[src/rtl/gcd_operand_loader.sv]
// Operand entry stage for the GCD core: debounced key, two switch captures, start pulse,
// result latch for the LEDs. Zero operands are diverted to ERR before the core is started.
module gcd_operand_loader #(
   parameter int WIDTH           = 8,
   parameter int DEBOUNCE_CYCLES = 16
) (
   input  logic             CLOCK_125_p,
   input  logic             rst,
   input  logic [WIDTH-1:0] sw,
   input  logic             key_n,
   output logic             start,
   output logic [WIDTH-1:0] a_out,
   output logic [WIDTH-1:0] b_out,
   input  logic             done,
   input  logic [WIDTH-1:0] result,
   output logic [WIDTH-1:0] result_out,
   output logic             result_valid,
   output logic             err,
   output logic [1:0]       phase
);

   // state  | meaning
   // IDLE_A | waiting for the press that captures operand A
   // WAIT_B | A held, waiting for the press that captures operand B
   // START  | one-cycle start pulse to the core
   // BUSY   | core running, waiting for done
   // SHOW   | result latched and shown, next press returns to IDLE_A
   // ERR    | an operand was zero, next press returns to IDLE_A
   typedef enum logic [2:0] {
      S_IDLE_A = 3'd0,
      S_WAIT_B = 3'd1,
      S_START  = 3'd2,
      S_BUSY   = 3'd3,
      S_SHOW   = 3'd4,
      S_ERR    = 3'd5
   } state_t;

   localparam int CNT_W = (DEBOUNCE_CYCLES > 2) ? $clog2(DEBOUNCE_CYCLES) : 1;
   localparam logic [CNT_W-1:0] CNT_LAST = CNT_W'(DEBOUNCE_CYCLES - 1);

   state_t           state;
   state_t           state_nxt;
   logic             key_s1;
   logic             key_s2;
   logic             key_lvl;
   logic             key_lvl_d;
   logic [CNT_W-1:0] db_cnt;
   logic             press;
   logic             load_a;
   logic             load_b;
   logic             load_res;
   logic             clear;

   // The counter measures the current run of cycles where the synchronized key disagrees
   // with the accepted level; any agreeing cycle restarts the run.
   always_ff @(posedge CLOCK_125_p or negedge rst) begin
      if (!rst) begin
         key_s1    <= 1'b1;
         key_s2    <= 1'b1;
         key_lvl   <= 1'b1;
         key_lvl_d <= 1'b1;
         db_cnt    <= '0;
         press     <= 1'b0;
      end else begin
         key_s1    <= key_n;
         key_s2    <= key_s1;
         key_lvl_d <= key_lvl;
         press     <= key_lvl_d & ~key_lvl;
         if (key_s2 == key_lvl) begin
            db_cnt <= '0;
         end else if (db_cnt == CNT_LAST) begin
            key_lvl <= key_s2;
            db_cnt  <= '0;
         end else begin
            db_cnt <= db_cnt + 1'b1;
         end
      end
   end

   always_ff @(posedge CLOCK_125_p or negedge rst) begin
      if (!rst) begin
         state <= S_IDLE_A;
      end else begin
         state <= state_nxt;
      end
   end

   always_comb begin
      state_nxt    = state;
      load_a       = 1'b0;
      load_b       = 1'b0;
      load_res     = 1'b0;
      clear        = 1'b0;
      start        = 1'b0;
      result_valid = 1'b0;
      err          = 1'b0;
      phase        = 2'b00;
      case (state)
         S_IDLE_A: begin
            if (press) begin
               load_a    = 1'b1;
               state_nxt = S_WAIT_B;
            end
         end
         S_WAIT_B: begin
            phase = 2'b01;
            if (press) begin
               load_b    = 1'b1;
               state_nxt = ((a_out == '0) || (sw == '0)) ? S_ERR : S_START;
            end
         end
         S_START: begin
            phase     = 2'b10;
            start     = 1'b1;
            state_nxt = S_BUSY;
         end
         S_BUSY: begin
            phase = 2'b10;
            if (done) begin
               load_res  = 1'b1;
               state_nxt = S_SHOW;
            end
         end
         S_SHOW: begin
            phase        = 2'b11;
            result_valid = 1'b1;
            if (press) begin
               clear     = 1'b1;
               state_nxt = S_IDLE_A;
            end
         end
         S_ERR: begin
            phase = 2'b11;
            err   = 1'b1;
            if (press) begin
               clear     = 1'b1;
               state_nxt = S_IDLE_A;
            end
         end
         default: begin
            state_nxt = S_IDLE_A;
         end
      endcase
   end

   // Operands stay put from START until the next return to IDLE_A so the core sees stable inputs.
   always_ff @(posedge CLOCK_125_p or negedge rst) begin
      if (!rst) begin
         a_out      <= '0;
         b_out      <= '0;
         result_out <= '0;
      end else if (clear) begin
         a_out      <= '0;
         b_out      <= '0;
         result_out <= '0;
      end else begin
         if (load_a) begin
            a_out <= sw;
         end
         if (load_b) begin
            b_out <= sw;
         end
         if (load_res) begin
            result_out <= result;
         end
      end
   end

endmodule

[config.mk]
export PLATFORM = asap7
export DESIGN_NAME = gcd_operand_loader
export DESIGN_NICKNAME = d
export VERILOG_FILES = /design/src/rtl/gcd_operand_loader.sv
export SDC_FILE = /design/constraint.sdc
export NUM_CORES = 1
export LEC_CHECK = 0
export BUFFER_PORTS_ARGS = -buffer_cell BUFx4_ASAP7_75t_R
export CORE_UTILIZATION = 57
export CORNER = BC
export DETAILED_ROUTE_END_ITERATION = 16
export HOLD_SLACK_MARGIN = 3.0
export PLACE_DENSITY_LB_ADDON = 0.1
export SLEW_MARGIN = 10
export SYNTH_ARGS = -nofsm -noshare
export SYNTH_HDL_FRONTEND = slang
export SYNTH_SLANG_ARGS = --single-unit
[constraint.sdc]
# times in ps, capacitances in fF
create_clock -name CLOCK_125_p -period 231 [get_ports CLOCK_125_p]
set_input_delay 23.1 -clock CLOCK_125_p [delete_from_list [all_inputs] [get_ports CLOCK_125_p]]
set_output_delay 23.1 -clock CLOCK_125_p [all_outputs]
set_load 3 [all_outputs]
======== Word-level counts from Yosys, hierarchy flattened ========
Cells that the tools add are included.
cells by class
  add/subtract/negate cells ............... 1
  eq/ne operators ......................... 11
  muxes and demuxes ....................... 24
  bitwise operators ....................... 3
  reductions and logical operators ........ 11
operators by type and width
  kind                                                  count
  two-way mux 8 bit                                     6
  zero test 8 bit                                       2
  two-way mux 3 bit                                     5
  case mux 3 bit (5 select lines)                       1
  two-way mux 1 bit                                     9
  two-way mux 4 bit                                     2
  equality test 3 x 2 -> 1 bit (second input constant)  2
  equality test 3 bit (second input constant)           2
  != test 2 bit (second input constant)                 3
  case mux 2 bit (3 select lines)                       1
  nonzero test 2 bit                                    3
  adder 4 x 1 -> 4 bit (second input constant)          1
  equality test 4 bit (second input constant)           1
  AND reduction 4 bit                                   1
  OR reduction 2 bit                                    2
  equality test 3 x 1 -> 1 bit (second input constant)  1
  zero test 3 bit                                       1
  != test 2 x 1 -> 1 bit (second input constant)        1
  inverter 1 bit                                        2
  AND reduction 2 bit                                   1
  AND 1 bit                                             1
  equality test 1 bit                                   1
  logical OR 1 bit                                      1
storage, ports and cells
  flip-flop bits (word level) ............. 36
  input port bits ......................... 20
  logic and storage cells ................. 60

======== Logic depth before layout (Yosys ltp) ========
Gate-level depths: netlist of run 1.
  word-level depth ........................ 5
  depth in mapped cells ................... 5
  depth with buffers taken out ............ 4

======== Worst setup path after synthesis of run 1 ========
OpenSTA, ideal clock, no wires.
  path type ............................... reg2reg
  start point ............................. reg state[1]
  end point ............................... reg result_out[0]
  library setup time ...................... 14.7 ps
  data arrival time ....................... 146.9 ps
  data required time ...................... 216.3 ps
  path slack .............................. 69.4 ps
  stages on the path, launching flop included .. 6
  path buffers ............................ 1
  clock period less this slack ............ 161.6 ps
  cells stage by stage .................... DFFASRHQNx1 -> INVx5 -> OR3x1 -> BUFx6f -> OA21x2 -> AO22x2
on the way
  longest elaborated chain between the ends .. 4
  elaborated cells between the ends (all ways) .. 8
  those cells by class .................... eq/ne: 3; mux: 3; reduce/logical: 2
RTL lines
  item                                                            line  source
  start: declaration                                              41    state_t state;
  start signal: assignment                                        84    state <= state_nxt;
  equality test 3 bit                                             98    case (state)
  OR reduction 2 bit (no line)                                    -
  two-way mux 1 bit                                               -
  two-way mux 8 bit / nonzero test 2 bit (equally long branches)  -
  end signal: assignment                                          164   result_out <= result;
  end: declaration                                                16    output logic [WIDTH-1:0] result_out,
Several ways; a longest one is shown, not always the timed one.
A chain may end at the register's enable or synchronous reset.

======== Worst setup path in the final report of run 1 ========
  start point ............................. reg state[2]
  end point ............................... out err
on the way
  longest elaborated chain between the ends .. 2
RTL lines
  item                 line  source
  equality test 3 bit  98
  two-way mux 1 bit    98
  end: declaration     18    output logic err,
Every way passes these cells.

==> results.py, run 1 <==
metrics = {
    "status": {
        "status": "finished clean",
    },
    "global_routing": {
        "grt_max_degree": 37,
        "grtUsagem2_pct": 16.6,
        "grt.busiest_layer": "M3",
        "grt_pass1_vias": 1791,
        "track_usage_pct": 9.01,
        "grt_util_m3_pct": 20.0,
        "grt_pass1_wl_um": 792,
        "grt_use_m4_pct": 3.75,
        "grt_overflow": 0,
    },
    "sta": {
        "drv_slew": 0,
        "hold_viol": 0,
        "fin_crit_ps": 204,
        "worst_pin_slew_ps": 71.9,
        "period_share_pct": 88.4,
        "tns_ps": 0,
        "fin_skew_ps": 3.79,
        "setup_viol": 0,
        "rsz0062_at_grt": "false",
        "slew_headroom_pct": 77.5,
        "max_freq_mhz": 4900,
        "worst_slack_ps": 26.7,
        "finalHoldWorstSlack_ps": 6.40,
    },
    "yosys": {
        "yosysTopAreaCellShare_pct": 57.1,
        "syn_area_per_cell_um2": 0.165,
        "yosys_most_used_dff": "DFFASRHQNx1",
        "yosys.cell_types.count": 26,
        "yosys-top-cells-count": "DFFASRHQNx1 (36), INVx1 (30), AOI21x1 (18)",
        "syn_inst": 145,
        "synth_most_common_cell": "DFFASRHQNx1",
        "yosysSeqAreaShare_pct": 57.1,
        "ys_warn_count": 1,
        "syn_area_um2": 23.9,
        "synth_top_area_cell": "DFFASRHQNx1",
        "async_flop_share_pct": 100,
        "ys_top_cells_by_area": "DFFASRHQNx1 (57%), AOI21x1 (8.8%), INVx1 (5.5%), AO22x2 (4.9%), AO22x1 (2.7%)",
        "ys_ff_latch": 36,
    },
    "finish": {
        "finish.net_count": 273,
        "finalInstanceArea_um2": 33.6,
        "syn2layout_area_growth_pct": 40.8,
        "layout-drive-gt1-share_pct": 39.8,
        "multi_input_comb_area_um2": 8.46,
        "n_fill_cell": 156,
        "seq_area_um2": 13.6,
        "num_antenna_cells": 0,
    },
    "worst_setup_path": {
        "crit_arrival_ps": 181,
        "reg2reg_depth": 4,
        "critPathMaxFanout": 7,
        "endpoint_kind": "primary output",
        "start_kind": "register",
        "timing_worst_setup_path_type": "register to primary output",
        "critPathRequiredTime_ps": 208,
    },
    "min_path": {
        "worstHoldPathCells": 3,
        "holdCritPathClass": "input pin to register",
    },
    "place": {
        "dpl_cell_area_um2": 31.4,
        "place_congestion": 0.522,
        "dp_slack_ps": 59.7,
        "numPortBuffers": 48,
        "dp_hpwl_um": 369,
    },
    "drt": {
        "wire_per_inst_um": 1.60,
        "num_vias": 1789,
        "drt-pass1-iter-count": 3,
        "ant_nets": 0,
        "drcViolationCount": 0,
        "drtIter0Drc": 26,
        "via_per_inst": 5.96,
        "wirelength_um": 479,
    },
    "clock_tree": {
        "insertion_delay_ps": 39,
        "clk_pin_slew_ps": 25,
        "ctsRootBufferMaster": "BUFx2",
        "cts_buffer_depth": 2,
        "htreeDepth": 2,
        "cts_buffers": 5,
        "clock-sinks": 36,
        "post_cts.repair.setup_buffers": 0,
        "tritoncts": "built",
    },
    "flow_run": {
        "cap_viol_max_count": 0,
    },
    "floorplan": {
        "die_area_um2": 71.8,
        "rows": 23,
        "start_util_pct": 59.8,
        "io_pins": 49,
        "core_area_um2": 39.9,
        "die_w_um": 8.47,
        "die_h_um": 8.47,
    },
    "pwr": {
        "ir_worst_vdd_mv": 4.52,
        "power.clock.fraction_pct": 31.4,
        "p_leak_nw": 15.7,
        "p_int_mw": 0.306,
        "p_total_mw": 0.458,
        "p_sw_mw": 0.152,
        "power_frac_seq_pct": 40.4,
        "pwr-share-comb_pct": 28.2,
        "swShare_pct": 33.3,
        "p_per_area_nw_per_um2": 13600,
    },
}
==> state kept, by name, indices dropped and copies added (netlist names) <==
| signal | flops |
|---|---|
| key_lvl | 1 |
| db_cnt | 4 |
| key_lvl_d | 1 |
| press | 1 |
| b_out | 8 |
| result_out | 8 |
| key_s2 | 1 |
| key_s1 | 1 |
| a_out | 8 |
| state | 3 |
==> power groups by stage <==
stage	sequential [mW]	clock (mW)	combinational [mW]
6_report	0.185	0.144	0.129
5_1_grt	0.186	0.151	0.134
4_1_cts	0.185	0.145	0.128
3_5_place_dp	0.190	0	0.121
3_3_place_gp	0.190	0	0.119
2_1_floorplan	0.189	0	0.0679
==> metal layers <==
metal  wire, um  vias up
M6            0        0
M5           27        0
M7            0        -
M1            -      665
M4           50       36
M2          142      966
M3          258      122
==> through the flow <==
step	utilization, %	std cells
5_1_grt	84.3	300
4_1_cts	84.1	299
2_1_floorplan	-	180
6_report	84.3	300
3_5_place_dp	78.7	272
3_3_place_gp	78.7	272
==> worst paths after layout <==
| check | from | endpoint | slack (ps) |
|---|---|---|---|
| worst max-delay path | state[2]$_DFFE_PN0P_ | err | 27 |
| max in group asynchronous | rst | key_lvl_d$_DFF_PN1_ | 173 |
| worst min-delay path | done | state[1]$_DFFE_PN0P_ | 6 |
| worst max register to register | state[2]$_DFFE_PN0P_ | b_out[2]$_DFFE_PN0P_ | 54 |
| worst min register to register | key_lvl_d$_DFF_PN1_ | press$_DFF_PN0_ | 31 |
| min in group asynchronous | rst | state[1]$_DFFE_PN0P_ | 14 |
==> layout by cell type (no fill, tap or decap), drive strengths merged, types with 4 or more instances in the layout <==
cell type  synthesis  routed
NOR2               4       4
BUF                3      76
DFFASRHQN         36      36
AO22              13      13
INV               31      32
AND3               5       5
AND2               5       5
OR4                4       4
OR3                5       5
AOI21             18      18
TIEHI              1      36
==> cells by family (layout without fill, tap and decap cells) <==
family	after synthesis	in the layout	synth area share (%)
buffers and inverters	34	108	7.26
xor gates and xnor gates	3	3	2.01
DFF	36	36	57.1
other	1	36	0.183
AOI/OAI and AO/OA	43	43	22.8
and+or+nand+nor	28	28	10.6
==> critical path, stage by stage (launching register included) <==
cell and delay, ps:
DFFASRHQNx1 62, INVx1 33, AND3x1 25, BUFx4 20
==> cell type report <==
type,count,area share [%]
repair buffers,69,19.2
clock inverters,1,0.217
clock buffers,7,1.99
tie cells,36,4.68
multi-input cells,74,25.2
well taps,46,3.99
flip-flops and latches,36,40.6
inverters,31,4.21
==> what timing repair did <==
| item | CTS | global route |
|---|---|---|
| hold endpoints to repair | 55 | 1 |
| hold buffers | 19 | 1 |
| gates resized for setup | 0 | 0 |
Note: power is estimated with default switching activity, not from simulation.
==> inputs of run 2 (changes only) <==
CORE_ASPECT_RATIO = 0.8   (was not set)
CTS_CLUSTER_SIZE = 30   (was not set)
MAX_ROUTING_LAYER = M5   (was not set)
==> run 2 against run 1 <==
Global-route usage is 3.0 points higher. Sequential power hardly changed. Hold slack better by 0.30 ps. Core utilization is 2.2 points lower. Sequential share of layout area is 0.27 points higher. Register-to-register slack better by 3 ps. Worst setup slack better by 6.4 ps. Critical path depth stayed put.
==> results.py, run 2 (synthesis gave the netlist of run 1 again) <==
metrics = {
    "status": {
        "status": "finished clean",
    },
    "clock_tree": {
        "htreeDepth": 2,
        "insertion_delay_ps": 37,
        "ctsRootBufferMaster": "BUFx2",
        "tritoncts": "built",
        "cts_buffer_depth": 2,
        "post_cts_resized": 0,
        "clock-sinks": 36,
        "clk_pin_slew_ps": 22,
        "cts_buffers": 5,
    },
    "place": {
        "placedCellCount": 268,
        "numPortBuffers": 48,
        "place_congestion": 0.596,
        "dp_slack_ps": 62.9,
        "dp_hpwl_um": 382,
        "dpl_cell_area_um2": 31.3,
    },
    "pwr": {
        "p_leak_nw": 15.6,
        "p_total_mw": 0.453,
        "swShare_pct": 32.2,
        "p_sw_mw": 0.146,
        "power.clock.fraction_pct": 30.7,
        "p_int_mw": 0.307,
        "pwr-share-comb_pct": 28.3,
        "ir_worst_vdd_mv": 3.36,
        "p_per_area_nw_per_um2": 13600,
        "power_frac_seq_pct": 41.0,
    },
    "worst_setup_path": {
        "endpoint_kind": "primary output",
        "crit_path_max_incr_delay_ps": 61,
        "critPathRequiredTime_ps": 208,
        "worstReg2RegStart": "state[0]$_DFFE_PN0P_",
        "slowest_stage": "DFFASRHQNx1",
        "critPathMaxFanout": 7,
        "timing.critical_path.from": "state[2]$_DFFE_PN0P_",
        "start_kind": "register",
        "crit_arrival_ps": 175,
        "timing_worst_setup_path_type": "register to primary output",
        "path_cells": "INVx1 > AND3x1 > BUFx4",
    },
    "finish": {
        "num_antenna_cells": 0,
        "multi_input_comb_area_um2": 8.46,
        "finish.net_count": 272,
        "layout-drive-gt1-share_pct": 39.3,
        "syn2layout_area_growth_pct": 39.9,
        "layout_commonest_cell": "BUFx4",
        "layout_common_cells": "BUFx4 (48), DFFASRHQNx1 (36), TIEHIx1 (36)",
        "largest_registers": "a_out: 8 flops, b_out: 8 flops, result_out: 8 flops",
        "instances_no_fill": 294,
        "n_fill_cell": 177,
        "finalInstanceArea_um2": 33.4,
        "seq_area_um2": 13.6,
    },
    "floorplan": {
        "die_h_um": 7.79,
        "core_area_um2": 40.7,
        "die_area_um2": 71.9,
        "rows": 21,
        "io_pins": 49,
        "die_w_um": 9.24,
        "start_util_pct": 58.6,
    },
    "drt": {
        "drt-pass1-iter-count": 4,
        "wirelength_um": 496,
        "num_vias": 1783,
        "wire_per_inst_um": 1.69,
        "drcViolationCount": 0,
        "drtIter0Drc": 10,
        "ant_nets": 0,
        "via_per_inst": 6.06,
    },
    "flow_run": {
        "cap_viol_max_count": 0,
    },
    "global_routing": {
        "grt_pass1_vias": 1753,
        "track_usage_pct": 12.0,
        "grt_overflow": 0,
        "grt_pass1_wl_um": 825,
        "grt_max_degree": 37,
    },
    "sta": {
        "tns_ps": 0,
        "rsz0062_at_grt": "false",
        "period_share_pct": 85.6,
        "fin_skew_ps": 3.24,
        "hold_viol": 0,
        "drv_slew": 0,
        "slew_headroom_pct": 78.3,
        "fin_crit_ps": 198,
        "max_freq_mhz": 5050,
        "worst_slack_ps": 33.2,
        "worst_pin_slew_ps": 69.5,
        "setup_viol": 0,
    },
    "min_path": {
        "holdCritPathClass": "input pin to async pin",
    },
}
-- run 2: layer usage --
layer / up-vias / share of wire (%) / GRT usage (%) / wire [um]
M6: 0 / 0 / - / 0
M2: 937 / 31 / 17.9 / 152
M3: 142 / 51 / 19.9 / 254
M7: - / 0 / - / 0
M1: 662 / - / - / -
M4: 42 / 10 / 3.20 / 52
M5: 0 / 7.3 / 3.85 / 36
-- run 2: path summary, 6_finish.rpt --
| path | end | slack, ps | cells past startpoint |
|---|---|---|---|
| max | result_valid | 33 | 3 |
| max reg2reg | a_out[5]$_DFFE_PN0P_ | 57 | 4 |
| min reg2reg | key_s2$_DFF_PN1_ | 31 | 1 |
| min in group CLOCK_125_p | state[1]$_DFFE_PN0P_ | 10 | 3 |
| min | a_out[6]$_DFFE_PN0P_ | 7 | 2 |
| max in group asynchronous | key_lvl$_DFFE_PN1P_ | 187 | 2 |
-- run 2: power by group through the flow --
stage               registers [mW]  clock network, mW  logic (mW)
finish                       0.185              0.139       0.128
global route                 0.187              0.146       0.133
CTS                          0.185              0.141       0.128
detailed placement           0.190                  0       0.121
global placement             0.190                  0       0.119
floorplan                    0.189                  0      0.0679
-- run 2: through the flow --
stage | hold WS, ps | utilization, %
after floorplan | -2.69 | -
after detailed placement | 29.5 | 76.9
after CTS | 3.08 | 81.7
final | 6.69 | 82.0
after global placement | 29.4 | 76.9
after global routing | 4.89 | 82.0
-- run 2: what timing repair did --
action,4_1_cts,5_1_grt
setup endpoints to repair,0,0
hold buffers,17,2
setup buffers,0,0
endpoints found under the hold margin,50,3
-- run 2: final cells by class --
cell class / count / share of cell area, %
Inverter: 31 / 4.23
Clock buffer: 7 / 2.14
Multi-Input combinational cell: 74 / 25.3
Sequential cell: 36 / 40.9
Timing Repair Buffer: 68 / 19.1
Tap cell: 42 / 3.67
Tie cell: 36 / 4.71
-- run 2: worst max-delay path: cells and delay by family (launching register included) --
family                 cells  cell delay (ps)
DFF                        1               61
buffers and inverters      2               52
and+or+nand+nor            1               24
